<file path="src/rtl/if_id_stage_buffer_if.sv">
// Handshake and data bundle between IF, the IF/ID stage buffer and ID.
// slave is the buffer's view; master is the IF/ID environment's view.
interface if_id_stage_buffer_if #(
  parameter int PC_W    = 32,
  parameter int INSTR_W = 32,
  parameter int CNT_W   = 2
);
  logic               flush;
  logic               if_valid;
  logic [PC_W-1:0]    if_pc_in;
  logic [INSTR_W-1:0] if_instr_in;
  logic               if_ready;
  logic               id_ready;
  logic               id_valid;
  logic [PC_W-1:0]    id_pc_out;
  logic [INSTR_W-1:0] id_instr_out;
  logic [CNT_W-1:0]   occupancy;
  logic [1:0]         ExtSelect_out;
  logic               id_GPR_we;
  logic [4:0]         id_GPR_waddr;
  logic [1:0]         id_GPR_wdata_select;

  modport slave (
    input  flush, if_valid, if_pc_in, if_instr_in, id_ready,
    output if_ready, id_valid, id_pc_out, id_instr_out, occupancy,
           ExtSelect_out, id_GPR_we, id_GPR_waddr, id_GPR_wdata_select
  );

  modport master (
    output flush, if_valid, if_pc_in, if_instr_in, id_ready,
    input  if_ready, id_valid, id_pc_out, id_instr_out, occupancy,
           ExtSelect_out, id_GPR_we, id_GPR_waddr, id_GPR_wdata_select
  );
endinterface

</file>
<file path="src/rtl/if_id_stage_buffer.sv">
// IF->ID stage as a DEPTH-entry FIFO with valid/ready on both sides, flush,
// occupancy, and a predecode of the head instruction for the hazard unit.
module if_id_stage_buffer #(
  parameter int PC_W    = 32,
  parameter int INSTR_W = 32,
  parameter int DEPTH   = 2,
  parameter int CNT_W   = 2
) (
  input  logic                 clk,
  input  logic                 reset,
  if_id_stage_buffer_if.slave  bus
);

  localparam int               PTR_W = (DEPTH > 1) ? $clog2(DEPTH) : 1;
  localparam logic [PTR_W-1:0] LAST  = PTR_W'(DEPTH - 1);
  localparam logic [CNT_W-1:0] FULL  = CNT_W'(DEPTH);

  logic [PTR_W-1:0]   rd_ptr, wr_ptr;
  logic [CNT_W-1:0]   count;
  logic [PC_W-1:0]    pc_mem    [DEPTH];
  logic [INSTR_W-1:0] instr_mem [DEPTH];

  logic head_valid, room, push, pop;
  logic [5:0] op, fn;
  logic [4:0] rt, rd;

  function automatic logic [PTR_W-1:0] next_ptr(input logic [PTR_W-1:0] p);
    return (p == LAST) ? '0 : p + PTR_W'(1);
  endfunction

  function automatic logic [4:0] gpr_waddr(input logic [5:0] o,
                                           input logic [4:0] t,
                                           input logic [4:0] d);
    if (o == 6'b000011)      return 5'd31;
    else if (o == 6'b000000) return d;
    else                     return t;
  endfunction

  function automatic logic gpr_we(input logic [5:0] o, input logic [5:0] f);
    casez (o)
      6'b000000: return (f != 6'b001000);
      6'b101011,
      6'b0001??,
      6'b000010: return 1'b0;
      default:   return 1'b1;
    endcase
  endfunction

  function automatic logic [1:0] wdata_sel(input logic [5:0] o);
    case (o)
      6'b000011: return 2'b10;
      6'b100011: return 2'b01;
      default:   return 2'b00;
    endcase
  endfunction

  function automatic logic [1:0] ext_sel(input logic [5:0] o);
    casez (o)
      6'b000000,
      6'b0001??: return 2'b10;
      6'b001100,
      6'b001101,
      6'b001110: return 2'b01;
      6'b001111: return 2'b11;
      default:   return 2'b00;
    endcase
  endfunction

  // Handshake: ready depends on held state only, never on id_ready.
  assign head_valid = (count != '0);
  assign room       = (count < FULL);
  assign push       = bus.if_valid & room & ~bus.flush;
  assign pop        = head_valid & bus.id_ready & ~bus.flush;

  always_ff @(posedge clk or negedge reset) begin
    if (!reset) begin
      count  <= '0;
      rd_ptr <= '0;
      wr_ptr <= '0;
      for (int i = 0; i < DEPTH; i++) begin
        pc_mem[i]    <= '0;
        instr_mem[i] <= '0;
      end
    end else if (bus.flush) begin
      count  <= '0;
      rd_ptr <= '0;
      wr_ptr <= '0;
    end else begin
      if (push) begin
        pc_mem[wr_ptr]    <= bus.if_pc_in;
        instr_mem[wr_ptr] <= bus.if_instr_in;
        wr_ptr            <= next_ptr(wr_ptr);
      end
      if (pop) rd_ptr <= next_ptr(rd_ptr);
      if (push && !pop)      count <= count + CNT_W'(1);
      else if (pop && !push) count <= count - CNT_W'(1);
    end
  end

  // Head presentation: an empty stage shows an all-zero NOP.
  assign bus.if_ready     = room;
  assign bus.id_valid     = head_valid;
  assign bus.occupancy    = count;
  assign bus.id_pc_out    = head_valid ? pc_mem[rd_ptr]    : '0;
  assign bus.id_instr_out = head_valid ? instr_mem[rd_ptr] : '0;

  assign op = bus.id_instr_out[31:26];
  assign rt = bus.id_instr_out[20:16];
  assign rd = bus.id_instr_out[15:11];
  assign fn = bus.id_instr_out[5:0];

  assign bus.id_GPR_waddr        = head_valid ? gpr_waddr(op, rt, rd) : 5'd0;
  assign bus.id_GPR_we           = head_valid & gpr_we(op, fn);
  assign bus.id_GPR_wdata_select = head_valid ? wdata_sel(op) : 2'b00;
  assign bus.ExtSelect_out       = head_valid ? ext_sel(op)   : 2'b00;

endmodule

</file>
<file path="src/flat_wrapper.sv">
// flat-port wrapper written by rule: the top's interface ports become plain ports
module if_id_stage_buffer_flat 
#(
  parameter int PC_W    = 32,
  parameter int INSTR_W = 32,
  parameter int DEPTH   = 2,
  parameter int CNT_W   = 2
)
  (clk, reset, bus_flush, bus_if_valid, bus_if_pc_in, bus_if_instr_in, bus_id_ready, bus_if_ready, bus_id_valid, bus_id_pc_out, bus_id_instr_out, bus_occupancy, bus_ExtSelect_out, bus_id_GPR_we, bus_id_GPR_waddr, bus_id_GPR_wdata_select);
  if_id_stage_buffer_if #(.PC_W(PC_W), .INSTR_W(INSTR_W), .CNT_W(CNT_W)) bus_i ();
  input  logic clk;
  input  logic reset;
  input wire logic [$bits(bus_i.flush)-1:0] bus_flush;
  input wire logic [$bits(bus_i.if_valid)-1:0] bus_if_valid;
  input wire logic [$bits(bus_i.if_pc_in)-1:0] bus_if_pc_in;
  input wire logic [$bits(bus_i.if_instr_in)-1:0] bus_if_instr_in;
  input wire logic [$bits(bus_i.id_ready)-1:0] bus_id_ready;
  output wire logic [$bits(bus_i.if_ready)-1:0] bus_if_ready;
  output wire logic [$bits(bus_i.id_valid)-1:0] bus_id_valid;
  output wire logic [$bits(bus_i.id_pc_out)-1:0] bus_id_pc_out;
  output wire logic [$bits(bus_i.id_instr_out)-1:0] bus_id_instr_out;
  output wire logic [$bits(bus_i.occupancy)-1:0] bus_occupancy;
  output wire logic [$bits(bus_i.ExtSelect_out)-1:0] bus_ExtSelect_out;
  output wire logic [$bits(bus_i.id_GPR_we)-1:0] bus_id_GPR_we;
  output wire logic [$bits(bus_i.id_GPR_waddr)-1:0] bus_id_GPR_waddr;
  output wire logic [$bits(bus_i.id_GPR_wdata_select)-1:0] bus_id_GPR_wdata_select;
  assign bus_i.flush = bus_flush;
  assign bus_i.if_valid = bus_if_valid;
  assign bus_i.if_pc_in = bus_if_pc_in;
  assign bus_i.if_instr_in = bus_if_instr_in;
  assign bus_i.id_ready = bus_id_ready;
  assign bus_if_ready = bus_i.if_ready;
  assign bus_id_valid = bus_i.id_valid;
  assign bus_id_pc_out = bus_i.id_pc_out;
  assign bus_id_instr_out = bus_i.id_instr_out;
  assign bus_occupancy = bus_i.occupancy;
  assign bus_ExtSelect_out = bus_i.ExtSelect_out;
  assign bus_id_GPR_we = bus_i.id_GPR_we;
  assign bus_id_GPR_waddr = bus_i.id_GPR_waddr;
  assign bus_id_GPR_wdata_select = bus_i.id_GPR_wdata_select;
  if_id_stage_buffer #(.PC_W(PC_W), .INSTR_W(INSTR_W), .DEPTH(DEPTH), .CNT_W(CNT_W)) u_core (.clk(clk), .reset(reset), .bus(bus_i));
endmodule
</file>
<file path="config.mk">
export PLATFORM = asap7
export DESIGN_NAME = if_id_stage_buffer_flat
export DESIGN_NICKNAME = d
export VERILOG_FILES = /design/src/rtl/if_id_stage_buffer_if.sv /design/src/rtl/if_id_stage_buffer.sv /design/src/flat_wrapper.sv
export SDC_FILE = /design/constraint.sdc
export NUM_CORES = 1
export LEC_CHECK = 0
export ABC_AREA = 1
export BUFFER_PORTS_ARGS = -buffer_cell BUFx3_ASAP7_75t_R
export CORE_MARGIN = 1.5
export CORE_UTILIZATION = 57
export CORNER = TC
export CTS_CLUSTER_SIZE = 14
export DETAILED_ROUTE_END_ITERATION = 16
export PLACE_DENSITY = 0.83
export SYNTH_ARGS = -nofsm -noshare
export SYNTH_HDL_FRONTEND = slang
export SYNTH_SLANG_ARGS = --single-unit
</file>
<file path="constraint.sdc">
# times in ps, capacitances in fF
create_clock -name clk -period 360 [get_ports clk]
set_input_delay 18 -clock clk [delete_from_list [all_inputs] [get_ports clk]]
set_output_delay 18 -clock clk [all_outputs]
set_load 2 [all_outputs]
</file>
<file path="asap7_excerpts/config.mk">
# From asap7/config.mk (excerpt)
# The design's config.mk overrides what is set with ?=.
export DONT_USE_CELLS          = *x1p*_ASAP7* *xp*_ASAP7*
export DONT_USE_CELLS          += SDF* ICG*
export IO_PLACER_H             ?= M4
export IO_PLACER_V             ?= M5
export PLACE_DENSITY ?= 0.60
export MIN_ROUTING_LAYER       ?= M2
export MIN_CLK_ROUTING_LAYER   ?= M4
export MAX_ROUTING_LAYER       ?= M7
</file>
<file path="asap7_excerpts/tech.lef">
# From asap7/lef/asap7_tech_1x_201209.lef (excerpt)
LAYER M1
  TYPE ROUTING ;
  DIRECTION VERTICAL ;
  PITCH 0.036 ;
  WIDTH 0.018 ;
END M1
LAYER M2
  TYPE ROUTING ;
  DIRECTION HORIZONTAL ;
  WIDTH 0.018 ;
  PITCH 0.045 0.036 ;
END M2
LAYER M3
  TYPE ROUTING ;
  DIRECTION VERTICAL ;
  PITCH 0.036 ;
  WIDTH 0.018 ;
END M3
LAYER M4
  TYPE ROUTING ;
  DIRECTION HORIZONTAL ;
  PITCH 0.048 ;
  WIDTH 0.024 ;
END M4
LAYER M5
  TYPE ROUTING ;
  DIRECTION VERTICAL ;
  PITCH 0.048 ;
  WIDTH 0.024 ;
END M5
LAYER M6
  TYPE ROUTING ;
  DIRECTION HORIZONTAL ;
  PITCH 0.064 ;
  WIDTH 0.032 ;
END M6
LAYER M7
  TYPE ROUTING ;
  DIRECTION VERTICAL ;
  PITCH 0.064 ;
  WIDTH 0.032 ;
  TYPE ROUTING ;
  DIRECTION VERTICAL ;
END M7
# From asap7/lef/asap7sc7p5t_28_R_1x_220121a.lef (excerpt)
SITE asap7sc7p5t
  CLASS CORE ;
  SIZE 0.054 BY 0.270 ;
END asap7sc7p5t
</file>
<file path="asap7_excerpts/setRC.tcl">
# From asap7/setRC.tcl (excerpt)
# kohm/um and fF/um, for estimates until the routed wires are extracted.
set_layer_rc -layer M2 -resistance 4.62311E-02 -capacitance 1.84542E-01
set_layer_rc -layer M3 -resistance 3.63251E-02 -capacitance 1.53955E-01
set_layer_rc -layer M4 -resistance 2.03083E-02 -capacitance 1.89434E-01
set_layer_rc -layer M5 -resistance 1.93005E-02 -capacitance 1.71593E-01
set_layer_rc -layer M6 -resistance 1.18619E-02 -capacitance 1.76146E-01
set_layer_rc -layer M7 -resistance 1.25311E-02 -capacitance 1.47030E-01
set_wire_rc -signal -resistance 3.23151E-02 -capacitance 1.73323E-01
set_wire_rc -clock -resistance 5.13971E-02 -capacitance 1.44549E-01
</file>
<file path="asap7_excerpts/cells.lib">
/* Parts of the Liberty data used for synthesis and timing (excerpt, values as in the source). It
   holds, for a selection of cell families, the type with the most instances after synthesis (run
   1). It also covers part of the worst setup path after layout (run 1). Some of that path's arcs
   have their delay table, with only the index points near the path's slews and loads. Units and
   nominal conditions, the same in each file, are given once. Everything else is left out. */
/* asap7/lib/NLDM/asap7sc7p5t_AO_RVT_TT_nldm_211120.lib.gz */
library (asap7sc7p5t_AO_RVT_TT_nldm_211120) {
  delay_model : table_lookup;
  capacitive_load_unit (1,ff);
  leakage_power_unit : "1pW";
  time_unit : "1ps";
  voltage_unit : "1V";
  input_threshold_pct_fall : 50;
  input_threshold_pct_rise : 50;
  nom_temperature : 25;
  nom_voltage : 0.7;
  output_threshold_pct_fall : 50;
  output_threshold_pct_rise : 50;
  slew_lower_threshold_pct_fall : 10;
  slew_lower_threshold_pct_rise : 10;
  slew_upper_threshold_pct_fall : 90;
  slew_upper_threshold_pct_rise : 90;
  operating_conditions (PVT_0P7V_25C) {
    process : 1;
    temperature : 25;
    voltage : 0.7;
  }
  cell (AO21x1_ASAP7_75t_R) {
    area : 0.08748;
    leakage_power () {
      value : 121.333;
    }
    pin (Y) {
      direction : output;
      function : "(A1 * A2) + (B)";
    }
    pin (A1) {
      direction : input;
      capacitance : 0.556025;
    }
    pin (A2) {
      direction : input;
      capacitance : 0.57002;
    }
    pin (B) {
      direction : input;
      capacitance : 0.570737;
    }
  }
}
/* asap7/lib/NLDM/asap7sc7p5t_OA_RVT_TT_nldm_211120.lib.gz */
library (asap7sc7p5t_OA_RVT_TT_nldm_211120) {
  lu_table_template (delay_template_7x7_x1) {
    variable_1 : input_net_transition;
    variable_2 : total_output_net_capacitance;
  }
  cell (OAI21x1_ASAP7_75t_R) {
    area : 0.11664;
    pin (Y) {
      direction : output;
      function : "(!A1 * !A2) + (!B)";
      timing () {
        related_pin : "A1";
        timing_sense : negative_unate;
        timing_type : combinational;
        cell_fall (delay_template_7x7_x1) {
          index_1 ("10, 20, 40");
          index_2 ("2.88, 5.76");
          values ( \
            "15.1471, 23.3949", \
            "17.48, 25.8351", \
            "21.3603, 30.4874" \
          );
        }
      }
    }
    pin (A1) {
      direction : input;
      capacitance : 1.1124;
    }
    pin (A2) {
      direction : input;
      capacitance : 0.952497;
    }
    pin (B) {
      direction : input;
      capacitance : 1.25069;
    }
  }
}
/* asap7/lib/NLDM/asap7sc7p5t_SEQ_RVT_TT_nldm_220123.lib */
library (asap7sc7p5t_SEQ_RVT_TT_nldm_220123) {
  lu_table_template (delay_template_7x7) {
    variable_1 : input_net_transition;
    variable_2 : total_output_net_capacitance;
  }
  cell (DFFASRHQNx1_ASAP7_75t_R) {
    area : 0.37908;
    leakage_power () {
      value : 288.555;
    }
    pin (QN) {
      direction : output;
      function : "IQN";
      timing () {
        related_pin : "CLK";
        timing_sense : non_unate;
        timing_type : rising_edge;
        cell_fall (delay_template_7x7) {
          index_1 ("10, 20");
          index_2 ("2.88, 5.76");
          values ( \
            "68.9454, 82.3745", \
            "72.3062, 85.7377" \
          );
        }
      }
    }
    pin (CLK) {
      direction : input;
      capacitance : 0.462899;
    }
    pin (D) {
      direction : input;
      capacitance : 0.561679;
    }
    pin (RESETN) {
      direction : input;
      capacitance : 0.73979;
    }
    pin (SETN) {
      direction : input;
      capacitance : 1.07945;
    }
    ff (IQN,IQNN) {
      clear : "!SETN";
      clocked_on : "CLK";
      next_state : "!D";
      preset : "!RESETN";
    }
  }
}
/* asap7/lib/NLDM/asap7sc7p5t_SIMPLE_RVT_TT_nldm_211120.lib.gz */
library (asap7sc7p5t_SIMPLE_RVT_TT_nldm_211120) {
  lu_table_template (delay_template_7x7_x1) {
    variable_1 : input_net_transition;
    variable_2 : total_output_net_capacitance;
  }
  cell (AND2x4_ASAP7_75t_R) {
    area : 0.1458;
    pin (Y) {
      direction : output;
      function : "(A * B)";
      timing () {
        related_pin : "B";
        timing_sense : positive_unate;
        timing_type : combinational;
        cell_fall (delay_template_7x7_x1) {
          index_1 ("20, 40");
          index_2 ("5.76, 11.52, 23.04");
          values ( \
            "26.6441, 31.7598, 41.4438", \
            "33.0329, 38.357, 48.0821" \
          );
        }
      }
    }
    pin (A) {
      direction : input;
      capacitance : 1.02282;
    }
    pin (B) {
      direction : input;
      capacitance : 0.986417;
    }
  }
  cell (NAND2x1_ASAP7_75t_R) {
    area : 0.08748;
    leakage_power () {
      value : 91.2355;
    }
    pin (Y) {
      direction : output;
      function : "(!A) + (!B)";
    }
    pin (A) {
      direction : input;
      capacitance : 0.990183;
    }
    pin (B) {
      direction : input;
      capacitance : 0.990331;
    }
  }
  cell (NAND2x2_ASAP7_75t_R) {
    area : 0.1458;
    pin (Y) {
      direction : output;
      function : "(!A) + (!B)";
      timing () {
        related_pin : "B";
        timing_sense : negative_unate;
        timing_type : combinational;
        cell_rise (delay_template_7x7_x1) {
          index_1 ("20, 40");
          index_2 ("2.88, 5.76");
          values ( \
            "16.9193, 22.8014", \
            "22.6464, 30.0821" \
          );
        }
      }
    }
    pin (A) {
      direction : input;
      capacitance : 1.92205;
    }
    pin (B) {
      direction : input;
      capacitance : 2.03952;
    }
  }
}
</file>
Word level (Yosys, flattened, before mapping)
Cells that the tools add are included.

Bits in writable memories: 0. Bits in latches: 0. Word-level logic and storage cells: 76. Memories kept: 0. Register bits: 132. Bits in read-only memories: 0. Bits of input ports: 69.

Equal/unequal tests: 10. Reductions and logical operators: 14. Mux-type cells: 29. Div/mod/pow operators: 0. Shift operators: 0. Add/sub/neg operators: 4. Order comparisons: 4. Multiply operators: 0. Bitwise gates (word level): 8.

Operator list (number): $mux 32 (9); $bwmux 64 (2); $demux 32 s1 (1); $eq 6x4->1 const B (4); $mux 5 (3); $eq 6x2->1 const B (2); $eq 6x6->1 const B (2); $mux 2 (5); $logic_not 6->1 (1); $mux 1 (6); $ne 6x4->1 const B (1); $pmux 2 s3 (1); $reduce_bool 2->1 (3); $reduce_or 3->1 (2); $and 1x1->1 (5); $eq 4x1->1 const B (1); $ge 2x2->1 const B (2); $not 1->2 (2); $pmux 2 s2 (1); $logic_and 1x1->1 (3); $reduce_bool 3->1 (1); $add 1x1->1 const B (2); $add 2x1->2 const B (1); $logic_not 1->1 (2); 7 further kinds (7).

Depth between registers and ports, before layout
Gate-level depths: netlist (run 1).

Depth in word-level cells: 9. Mapped depth: 10. Gate-level depth less buffers: 9.

Worst setup path after synthesis (run 1)
OpenSTA, ideal clock, no wires.

Path type: register to register. From: register u_core.count[1] (netlist: u_core.bus.occupancy[1]). To: register u_core.instr_mem[16] (netlist bit). Buffers on the path: 3. Path slack: 64.3 ps. Period minus slack after synthesis: 295.7 ps. Cell stages (with the launch flop): 7. Arrival time: 276.8 ps. Setup time: 18.8 ps. Path through: DFFASRHQNx1 BUFx6f AND2x2 NAND2x1 BUFx2 BUFx2 OA21x2.

Longest elaborated chain between the ends: 4.

RTL lines: from (decl) (line if_id_stage_buffer.sv:19) `logic [CNT_W-1:0] count;`; from (signal assigned) (line if_id_stage_buffer.sv:95) `if (push && !pop) count <= count + CNT_W'(1);`; from (signal assigned) (line if_id_stage_buffer.sv:96) `else if (pop && !push) count <= count - CNT_W'(1);`; $lt 2x2->1 (line if_id_stage_buffer.sv:71) `assign room = (count < FULL);`; $and 1x1->1 (2 in series) (line if_id_stage_buffer.sv:72) `assign push = bus.if_valid & room & ~bus.flush;`; $reduce_and 2->1 (no source line); to (signal, indexed assignment) (line if_id_stage_buffer.sv:91) `instr_mem[wr_ptr] <= bus.if_instr_in;`; to (decl) (line if_id_stage_buffer.sv:21) `logic [INSTR_W-1:0] instr_mem [DEPTH];`.

No other way between the ends. A chain may end at the register's enable or synchronous reset.

Worst setup path in the final report (run 1)
From: register u_core.rd_ptr. To: output port bus_id_GPR_waddr[4].

Longest elaborated chain between the ends: 9. Elaborated cells on any way between the ends: 10. Those cells by class: 1 x eq/ne; 7 x mux; 1 x bitwise; 1 x reduce/logical.

RTL lines: from (decl) (line if_id_stage_buffer.sv:18) `logic [PTR_W-1:0] rd_ptr, wr_ptr;`; from (signal assigned) (line if_id_stage_buffer.sv:94) `if (pop) rd_ptr <= next_ptr(rd_ptr);`; $not 1->2 (implied by the code) (*) (line if_id_stage_buffer.sv:105) `assign bus.id_instr_out = head_valid ? instr_mem[rd_ptr] : '0;`; $mux 32 (implied by the code) (*) (3 in series) (line if_id_stage_buffer.sv:105); $mux 32 (*) (line if_id_stage_buffer.sv:105); $logic_not 6->1 (line if_id_stage_buffer.sv:35) `else if (o == 6'b000000) return d;`; $mux 5 (line if_id_stage_buffer.sv:35); $mux 5 (*) (line if_id_stage_buffer.sv:34) `if (o == 6'b000011) return 5'd31;`; $mux 5 (*) (line if_id_stage_buffer.sv:112) `assign bus.id_GPR_waddr = head_valid ? gpr_waddr(op, rt, rd) : 5'd0;`; to (decl) (line flat_wrapper.sv:25) `output wire logic [$bits(bus_i.id_GPR_waddr)-1:0] bus_id_GPR_waddr;`.

Mark *: on every way between the ends. The rest lies on a longest branch, timed or not. The select of a mux whose other input is x is not followed.

The excerpt's cells in the synthesized netlist (run 1)
Instances and area: DFFASRHQNx1 (number 132, area 50.039 µm²); AO21x1 (number 120, area 10.498 µm²); NAND2x1 (number 85, area 7.436 µm²); OAI21x1 (number 13, area 1.516 µm²); AND2x4 (number 2, area 0.292 µm²); NAND2x2 (number 2, area 0.292 µm²); other types (22) (number 350, area 31.041 µm²); all cells (number 704, area 101.112 µm²).

Cell delays on the worst setup path of the routed design (run 1)
With extracted wires. A load is pins plus wire; the timer also models wire resistance, so a delay can differ from the table's value at that load.

Path type: register to output. Launch clock arrival: 82.2 ps.

Arc by arc: DFFASRHQNx1 (arc CLK -> QN, edges rise -> fall, wire delay to the input 0.0 ps, input slew 14.9 ps, output load 3.71 fF, arc delay 74.4 ps); BUFx10 (arc A -> Y, edges fall -> fall, wire delay to the input 0.3 ps, input slew 44.7 ps, output load 11.28 fF, arc delay 37.5 ps); NOR2x1 (arc B -> Y, edges fall -> rise, wire delay to the input 2.1 ps, input slew 18.1 ps, output load 1.96 fF, arc delay 17.3 ps); OAI21x1 (arc A1 -> Y, edges rise -> fall, wire delay to the input 0.2 ps, input slew 25.2 ps, output load 3.10 fF, arc delay 18.9 ps); NAND2x2 (arc B -> Y, edges fall -> rise, wire delay to the input 0.4 ps, input slew 31.8 ps, output load 4.39 fF, arc delay 23.7 ps); NOR2x2 (arc A -> Y, edges rise -> fall, wire delay to the input 0.2 ps, input slew 29.9 ps, output load 3.90 fF, arc delay 21.0 ps); AND2x4 (arc B -> Y, edges fall -> fall, wire delay to the input 0.2 ps, input slew 23.1 ps, output load 7.53 fF, arc delay 28.7 ps); AOI21x1 (arc B -> Y, edges fall -> rise, wire delay to the input 1.0 ps, input slew 18.8 ps, output load 1.32 fF, arc delay 17.0 ps); OAI21x1 (arc B -> Y, edges rise -> fall, wire delay to the input 0.1 ps, input slew 20.1 ps, output load 1.10 fF, arc delay 13.8 ps); BUFx3 (arc A -> Y, edges fall -> fall, wire delay to the input 0.2 ps, input slew 14.8 ps, output load 2.60 fF, arc delay 21.7 ps).

Arrival time: 361.4 ps. Required time: 342.0 ps. Path slack: -19.4 ps.

==> results of run 1 <==
## cell usage in the layout, fill, tap and decap left out, types with 4 or more instances in the layout
cell	n
BUFx2	245
OA211x2	27
NOR2x2	5
BUFx3	166
OA21x2	35
AO21x1	120
AND2x2	12
BUFx4	4
AOI21x1	33
DFFASRHQNx1	132
OAI21x1	13
BUFx6f	11
INVx1	51
AO221x1	5
INVx3	4
NAND2x1	85
AND2x4	4
TIEHIx1	132
AND3x1	32
BUFx10	22
NOR2x1	79
## logic make-up after synthesis
kind of cell	after synthesis	synth area share, %
simple gates	223	19.8
flops	132	49.5
buf+inv	112	7.09
compound gates	235	23.4
xor+xnor	1	0.159
other cells	1	0.0433
## power by group through the flow
stage / sequential, mW / combinational, mW / clock (mW)
CTS: 0.914 / 1.63 / 0.453
global route: 0.930 / 1.75 / 0.469
detailed placement: 0.922 / 1.42 / 0
global placement: 0.919 / 1.42 / 0
floorplan: 0.904 / 1.08 / 0
finish: 0.920 / 1.68 / 0.452
## sequential cells by signal (all words and copies together) (netlist names)
| signal | count |
|---|---|
| u_core.instr_mem | 64 |
| u_core.pc_mem | 64 |
| u_core.bus.occupancy | 2 |
| u_core.rd_ptr | 1 |
| u_core.wr_ptr | 1 |
## cells in the mapped netlist (2+ instances only)
cell type,instances,area (µm²)
DFFASRHQNx1,132,50.0
AO21x1,120,10.5
NAND2x1,85,7.44
NOR2x1,83,7.26
INVx1,52,2.27
BUFx2,48,3.50
OA21x2,35,3.57
AOI21x1,33,3.85
AND3x1,32,2.80
OA211x2,27,3.15
AND2x2,13,1.14
OAI21x1,13,1.52
BUFx3,7,0.612
AO221x1,5,0.729
BUFx6f,3,0.437
AND2x4,2,0.292
NAND2x2,2,0.292
NAND3x1,2,0.321
## per-layer routing
metal / GRT usage [%] / share of wire [%] / vias up
M1: - / - / 3237
M2: 26.2 / 33 / 4657
M3: 23.2 / 50 / 764
M4: 3.10 / 13 / 90
M5: 3.40 / 3.6 / 0
M6: 0 / 0 / 0
M7: 0 / 0 / -
## through the flow
stage,cell area [µm²],setup slack [ps],power [mW],utilization (%)
2_1_floorplan,107,64.3,1.99,-
3_3_place_gp,119,37.3,2.34,69.4
3_5_place_dp,119,30.7,2.35,69.4
4_1_cts,143,-12.4,3.00,83.1
5_1_grt,146,-34.9,3.15,84.7
6_report,146,-19.4,3.05,84.7
## worst max-delay path: stages (launching register included)
cell	delay [ps]
DFFASRHQNx1	74
BUFx10	37
NOR2x1	17
OAI21x1	19
NAND2x2	24
NOR2x2	21
AND2x4	29
AOI21x1	17
OAI21x1	14
BUFx3	22
## path summary, 6_finish.rpt
kind                                                      from                                to  cells after the start
min in group asynchronous                                reset  u_core.instr_mem[51]$_DFFE_PN0P_                      5
hold reg to reg               u_core.instr_mem[23]$_DFFE_PN0P_  u_core.instr_mem[23]$_DFFE_PN0P_                      2
max in group asynchronous                                reset         u_core.wr_ptr$_DFFE_PN0P_                      5
setup reg to reg           u_core.bus.occupancy[1]$_DFFE_PN0P_  u_core.instr_mem[32]$_DFFE_PN0P_                      7
hold / removal                                 bus_if_pc_in[8]      u_core.pc_mem[8]$_DFFE_PN0P_                      5
setup / recovery                     u_core.rd_ptr$_DFFE_PN0P_               bus_id_GPR_waddr[4]                      9
## area by class of cell
type                       count  area (µm²)  area share, %
clock inverter                 9       0.773          0.530
timing repair inverter         1      0.0583         0.0400
sequential                   132        50.0           34.3
timing repair buffer         429        35.1           24.1
multi-input combinational    460        44.3           30.4
tie                          132        5.77           3.96
clock buffer                  23        4.53           3.11
tap                           96        2.80           1.92
inverter                      53        2.39           1.64
## timing repair
action / 4_1_cts / 5_1_grt
setup endpoints to repair: 25 / 51
setup buffers: 16 / 3
hold buffers: 219 / 27
pin swaps: 7 / 2
endpoints found under the hold margin: 190 / 23
gates cloned: 4 / 0
==> results.py, run 1 <==
metrics = {
    "clock_network": {
        "cts_buffers": 17,
        "clk_latency_ps": 83,
        "cts.clk_slew.worst_paths_ps": 15,
        "htreeDepth": 4,
        "clk_path_buf_depth": 2,
        "cts_root_buffer": "BUFx4",
        "cts_tree": "done",
        "clock-sinks": 132,
    },
    "die": {
        "dieArea_um2": 266,
        "core_um2": 172,
        "rows": 48,
        "io_pins": 147,
        "die_h_um": 16.3,
        "die_w_um": 16.3,
        "initial_core_util_pct": 58.7,
    },
    "timing": {
        "max_freq_ghz": 2.64,
        "setup_viol": 9,
        "setup_tns_ps": -122,
        "finalClockSkew_ps": 4.35,
        "hold_ws_ps": 2.87,
        "worstMarginPinSlew_ps": 190,
        "min_period_ps": 379,
        "slew_violations": 0,
        "relSlewSlack_pct": 40.7,
        "rsz0062_at_grt": "yes",
        "hold_violations": 0,
        "setup_slack_ps": -19.4,
        "fin_crit_sh_pct": 105,
    },
    "routing": {
        "firstDrtPassIters": 3,
        "drt_wl_total_mm": 2.58,
        "wl_m3_mm": 1.30,
        "wl_m4_um": 337,
        "wl_m2_um": 846,
        "remaining_drc_errors": 0,
        "routedWlPerCell_um": 1.93,
        "initialDrtViolationCount": 263,
        "postRouteAntennaNets": 0,
        "vias": 8748,
        "vias_per_cell": 6.55,
    },
    "power": {
        "leakagePower_nw": 108,
        "seqPwrFrac_pct": 30.1,
        "combinationalPowerShare_pct": 55.0,
        "powerDensity_nw_per_um2": 20900,
        "ir_worst_vdd_v": 0.00590,
        "p_switching_mw": 1.15,
        "clkPwrFrac_pct": 14.8,
        "swShare_pct": 37.6,
        "p_int_mw": 1.90,
    },
    "logic_synthesis": {
        "synth-main-ff-cell": "DFFASRHQNx1",
        "syn_area_um2": 101,
        "syn_area_per_cell_um2": 0.144,
        "synthCells": 704,
        "synth_seq_cells": 132,
        "ys_types": 28,
        "synth_seq_area_share_pct": 49.5,
        "synth_warnings": 1,
        "synthArstFlopShare_pct": 100,
    },
    "cells_and_area": {
        "drive_gt1_share_pct": 44.4,
        "n_fill_cell": 664,
        "syn_to_final_growth_pct": 44.2,
        "nets": 1295,
        "antenna_cells": 0,
        "final_cells": 1335,
    },
    "global_route": {
        "grt.total_usage_pct": 11.4,
        "grt_pass1_vias": 7970,
        "grt_start_max_net_pins": 74,
        "grt.overflow.total": 0,
        "grt_pass1_wl_mm": 3.97,
    },
    "placed_design": {
        "gp_congestion": 0.552,
        "dp_hpwl_mm": 1.47,
        "port_buffers": 146,
        "dpl.cell_count": 1034,
    },
    "worst_setup_path": {
        "critical_path_class": "reg -> out",
        "ff2ff_setup_slack_ps": 13,
        "cp-start-kind": "flop",
        "endpoint_kind": "output port",
        "worstPathArrival_ps": 361,
        "crit_path_max_fanout": 9,
        "crit_required_ps": 342,
    },
    "job": {
        "maxCapViolCount": 0,
    },
    "outcome": {
        "violations": "setup timing",
        "status": "complete, but fails checks",
    },
    "hold_path": {
        "hp-class": "in -> reg",
    },
}
No activity file was read; power rests on OpenSTA's default activity.
==> inputs of run 2 (changes only) <==
- CORE_MARGIN: 1.5 -> 1
==> results.py, run 2 (synthesized netlist as in run 1, its figures left out) <==
metrics = {
    "cells_and_area": {
        "drive_gt1_share_pct": 44.5,
        "syn_to_final_growth_pct": 45.1,
        "multiInputGateArea_um2": 44.3,
        "final_common_cell": "BUFx2",
        "most-common-layout-cells": "BUFx2 (247), BUFx3 (174), DFFASRHQNx1 (132), TIEHIx1 (132), AO21x1 (120)",
        "final_cells": 1344,
        "n_fill_cell": 699,
        "seqCellArea_um2": 50.0,
        "nets": 1302,
        "antenna_cells": 0,
    },
    "worst_setup_path": {
        "ff2ff_setup_slack_ps": -4,
        "cp-start-kind": "flop",
        "worst_r2r_endpoint": "u_core.pc_mem[63]$_DFFE_PN0P_",
        "crit_path_max_fanout": 7,
        "rr_worst_depth": 8,
        "crit_required_ps": 342,
        "critical_path_class": "reg -> out",
        "endpoint_kind": "output port",
        "worstPathArrival_ps": 361,
        "rr_startpoint": "u_core.bus.occupancy[1]$_DFFE_PN0P_",
    },
    "placed_design": {
        "port_buffers": 146,
        "gp_congestion": 0.572,
        "dpl.cell_count": 1039,
        "dp_hpwl_mm": 1.44,
    },
    "routing": {
        "remaining_drc_errors": 0,
        "postRouteAntennaNets": 0,
        "drt_wl_total_mm": 2.58,
        "top_layer_used": "M5",
        "wl_m2_um": 797,
        "wl_m3_mm": 1.34,
        "firstDrtPassIters": 4,
        "routedWlPerCell_um": 1.92,
        "wl_m4_um": 365,
        "vias_per_cell": 6.59,
        "vias": 8855,
        "initialDrtViolationCount": 194,
    },
    "hold_path": {
        "worstHoldEndpoint": "u_core.wr_ptr$_DFFE_PN0P_",
        "hp-class": "in -> reg",
        "min_from": "bus_if_valid",
        "min_path_cells": 4,
    },
    "outcome": {
        "status": "complete, but fails checks",
        "violations": "setup timing",
    },
    "timing": {
        "slew_violations": 0,
        "fin_crit_sh_pct": 105,
        "setup_slack_ps": -18.8,
        "setup_viol": 7,
        "hold_violations": 0,
        "min_period_ps": 379,
        "max_freq_ghz": 2.64,
        "finalClockSkew_ps": 5.27,
        "relSlewSlack_pct": 55.7,
        "rsz0062_at_grt": "yes",
        "worstMarginPinSlew_ps": 142,
    },
    "clock_network": {
        "cts_tree": "done",
        "cts.clk_slew.worst_paths_ps": 15,
        "htreeDepth": 4,
        "cts_buffers": 17,
        "clk_latency_ps": 83,
        "clock-sinks": 132,
        "clk_path_buf_depth": 2,
        "cts_root_buffer": "BUFx4",
    },
    "power": {
        "p_total_mw": 3.09,
        "powerDensity_nw_per_um2": 21100,
        "ir_worst_vdd_v": 0.00625,
        "leakagePower_nw": 108,
    },
    "global_route": {
        "grt.overflow.total": 0,
        "grt_pass1_wl_mm": 3.93,
        "grt_pass1_vias": 8042,
        "grt_start_max_net_pins": 78,
        "grt.total_usage_pct": 13.1,
    },
    "job": {
        "maxCapViolCount": 0,
    },
    "die": {
        "io_pins": 147,
        "rows": 49,
        "initial_core_util_pct": 57.5,
        "dieArea_um2": 235,
        "core_um2": 176,
        "die_w_um": 15.3,
        "die_h_um": 15.3,
    },
}
==> run 2: stage by stage <==
step	TNS (ps)	setup WS [ps]	util [%]	cell area, µm²	hold WS (ps)
floorplan	0	64.3	-	107	-3.16
global placement	0	45.6	68.1	120	42.3
detailed placement	0	39.9	68.1	120	42.5
CTS	-65.5	-13.6	82.3	145	-32.6
global route	-181	-29.7	83.5	147	0.292
finish	-100	-18.8	83.5	147	2.85
==> run 2: critical path, stage by stage, from the launching register on <==
cell	delay, ps
DFFASRHQNx1	60
BUFx6f	26
BUFx12f	21
NOR2x2	11
OAI21x1	19
NAND2x1	28
NOR2x2	23
AND2x6	34
AOI21x1	16
OAI21x1	14
BUFx3	21
==> run 2: final cells by class <==
class / count / share of cell area [%]
Sequential cell: 132 / 34.1
Multi-Input combinational cell: 460 / 30.2
Timing Repair inverter: 1 / 0.0397
Clock buffer: 23 / 2.91
Clock inverter: 9 / 0.695
Tap cell: 98 / 1.95
Inverter: 53 / 1.61
Timing Repair Buffer: 436 / 24.6
Tie cell: 132 / 3.93
==> run 2: worst max-delay path by stage <==
stage	slack (ps)	from	cells after the start	to
detailed placement	40	u_core.rd_ptr$_DFFE_PN0P_	9	bus_id_GPR_waddr[2]
global route	-30	u_core.rd_ptr$_DFFE_PN0P_	10	bus_id_GPR_waddr[2]
global placement	46	u_core.rd_ptr$_DFFE_PN0P_	9	bus_id_GPR_waddr[1]
CTS	-14	u_core.rd_ptr$_DFFE_PN0P_	10	bus_id_GPR_waddr[2]
floorplan	64	u_core.bus.occupancy[1]$_DFFE_PN0P_	6	u_core.instr_mem[16]$_DFFE_PN0P_
finish	-19	u_core.rd_ptr$_DFFE_PN0P_	10	bus_id_GPR_waddr[2]
==> run 2: repair_timing <==
item                                    4_1_cts  5_1_grt
gates resized for setup                      21        7
pin swaps                                    11        6
setup buffers                                23        1
endpoints found under the hold margin       199       83
hold buffers                                222       23
gates cloned                                  4        0
endpoints found under the setup margin       10       63
==> run 2: power breakdown <==
part / internal [mW] / switching, mW
sequential: 0.754 / 0.167
clock: 0.253 / 0.184
combinational: 0.922 / 0.810
total: 1.93 / 1.16
==> run 2: layer usage <==
layer  vias up  GRT usage [%]
M1        3251              -
M2        4727           29.8
M3         783           27.4
M4          94           3.59
M5           0           3.22
M6           0              0
M7           -              0
==> inputs of run 3 (changes only) <==
- CORE_UTILIZATION: 57 -> 51
- PLACE_DENSITY: 0.83 -> 0.78
- clock period: 360 -> 325 ps (I/O delays scaled with it)
==> results.py, run 3 (synthesized netlist as in run 1, its figures left out) <==
metrics = {
    "timing": {
        "finalClockSkew_ps": 4.66,
        "setup_slack_ps": -57.7,
        "setup_viol": 58,
        "relSlewSlack_pct": 64.1,
        "hold_violations": 0,
        "max_freq_ghz": 2.61,
        "setup_tns_ps": -1051,
        "rsz0062_at_grt": "yes",
        "worstMarginPinSlew_ps": 115,
        "fin_crit_sh_pct": 118,
        "hold_ws_ps": 3.51,
        "min_period_ps": 383,
        "slew_violations": 0,
    },
    "hold_path": {
        "hp-class": "in -> reg",
        "worstHoldEndpoint": "u_core.instr_mem[10]$_DFFE_PN0P_",
        "min_path_cells": 5,
        "min_from": "bus_if_instr_in[10]",
    },
    "placed_design": {
        "gp_congestion": 0.559,
        "dpl_cell_area_um2": 121,
        "pre_cts_ws_ps": 12.2,
        "dpl.cell_count": 1047,
        "port_buffers": 146,
        "dp_hpwl_mm": 1.45,
    },
    "power": {
        "combinationalPowerShare_pct": 57.5,
        "powerDensity_nw_per_um2": 23200,
        "leakagePower_nw": 116,
        "swShare_pct": 37.0,
        "seqPwrFrac_pct": 29.0,
        "p_int_mw": 2.21,
        "p_switching_mw": 1.30,
        "ir_worst_vdd_v": 0.00876,
        "clkPwrFrac_pct": 13.4,
        "p_total_mw": 3.52,
    },
    "cells_and_area": {
        "syn_to_final_growth_pct": 49.7,
        "postLayoutCellArea_um2": 151,
        "antenna_cells": 0,
        "seqCellArea_um2": 50.0,
        "fin_util_pct": 78.3,
        "n_fill_cell": 827,
        "most-common-layout-cells": "BUFx2 (263), BUFx3 (173), DFFASRHQNx1 (132), TIEHIx1 (132), AO21x1 (120)",
        "drive_gt1_share_pct": 46.4,
        "final_cells": 1377,
        "nets": 1333,
        "multiInputGateArea_um2": 44.8,
        "final_common_cell": "BUFx2",
    },
    "routing": {
        "routedWlPerCell_um": 1.93,
        "drt_wl_total_mm": 2.66,
        "firstDrtPassIters": 4,
        "postRouteAntennaNets": 0,
        "vias_per_cell": 6.47,
        "remaining_drc_errors": 0,
        "initialDrtViolationCount": 314,
        "vias": 8904,
    },
    "job": {
        "maxCapViolCount": 0,
    },
    "die": {
        "dieArea_um2": 259,
        "io_pins": 147,
        "die_h_um": 16.1,
        "rows": 51,
        "core_um2": 193,
        "die_w_um": 16.1,
        "initial_core_util_pct": 52.3,
    },
    "worst_setup_path": {
        "endpoint_kind": "output port",
        "rr_worst_depth": 9,
        "crit_path_max_fanout": 7,
        "ff2ff_setup_slack_ps": 6,
        "worstPathArrival_ps": 366,
        "worst_r2r_endpoint": "u_core.instr_mem[34]$_DFFE_PN0P_",
        "cp-start-kind": "flop",
        "critical_path_class": "reg -> out",
        "crit_required_ps": 309,
        "rr_startpoint": "u_core.bus.occupancy[1]$_DFFE_PN0P_",
    },
    "global_route": {
        "grt.overflow.total": 0,
        "grt.total_usage_pct": 11.8,
        "grt_start_max_net_pins": 88,
        "grt_pass1_wl_mm": 3.98,
        "grt_pass1_vias": 8214,
    },
    "clock_network": {
        "cts.clk_slew.worst_paths_ps": 14,
        "cts_tree": "done",
        "clock-sinks": 132,
        "clk_latency_ps": 83,
        "clk_path_buf_depth": 2,
        "cts_buffers": 17,
        "cts_root_buffer": "BUFx4",
        "htreeDepth": 4,
    },
    "outcome": {
        "violations": "setup timing",
        "status": "complete, but fails checks",
    },
}
-- run 3: changes by cell type in the layout (fill, tap and decap cells not counted), sizes merged --
cell and change:
BUF +33, CKINVDC -1, INV -3
-- run 3: routing by layer --
| layer | vias to the layer above | track usage (%) | wire length (µm) |
|---|---|---|---|
| M1 | 3311 | - | - |
| M2 | 4760 | 25.7 | 818 |
| M3 | 728 | 24.7 | 1400 |
| M6 | 0 | 0 | 0 |
| M4 | 105 | 3.37 | 343 |
| M7 | - | 0 | 0 |
| M5 | 0 | 3.64 | 96 |
-- run 3: final cells by class --
type,instances,share of cell area (%)
clock buffers,24,2.87
clock inverters,6,0.356
multi-input cells,460,29.6
flip-flops and latches,132,33.1
inverters,53,1.57
tie cells,132,3.81
well taps,102,1.96
repair buffers,468,26.8
-- run 3: worst max path at each step --
stage,startpoint,to,depth (start not counted)
floorplan,u_core.bus.occupancy[1]$_DFFE_PN0P_,u_core.instr_mem[16]$_DFFE_PN0P_,6
global placement,u_core.rd_ptr$_DFFE_PN0P_,bus_id_GPR_we,10
detailed placement,u_core.rd_ptr$_DFFE_PN0P_,bus_id_GPR_waddr[3],9
CTS,u_core.rd_ptr$_DFFE_PN0P_,bus_id_GPR_we,11
global route,u_core.rd_ptr$_DFFE_PN0P_,bus_id_GPR_we,11
finish,u_core.rd_ptr$_DFFE_PN0P_,bus_id_GPR_waddr[0],9
-- run 3: worst max-delay path, cell delays in order, from the launching register on --
cell         delay (ps)
DFFASRHQNx1          78
BUFx6f               36
BUFx12f              21
NAND2x2               9
AOI21x1              22
AND2x2               32
AND2x4               27
AOI21x1              18
OAI21x1              14
BUFx3                22
-- run 3: repair_timing --
action,4_1_cts,5_1_grt
cloned,5,3
pin swaps,23,16
endpoints found under the hold margin,187,89
setup buffers,24,10
setup endpoints to repair,59,128
hold buffers,223,38
resized for setup,34,27
-- run 3: power groups by stage --
stage / clock (mW) / sequential (mW) / combinational, mW
global placement: 0 / 1.02 / 1.59
floorplan: 0 / 1.00 / 1.20
CTS: 0.473 / 1.01 / 1.92
finish: 0.472 / 1.02 / 2.02
global route: 0.488 / 1.03 / 2.10
detailed placement: 0 / 1.03 / 1.60
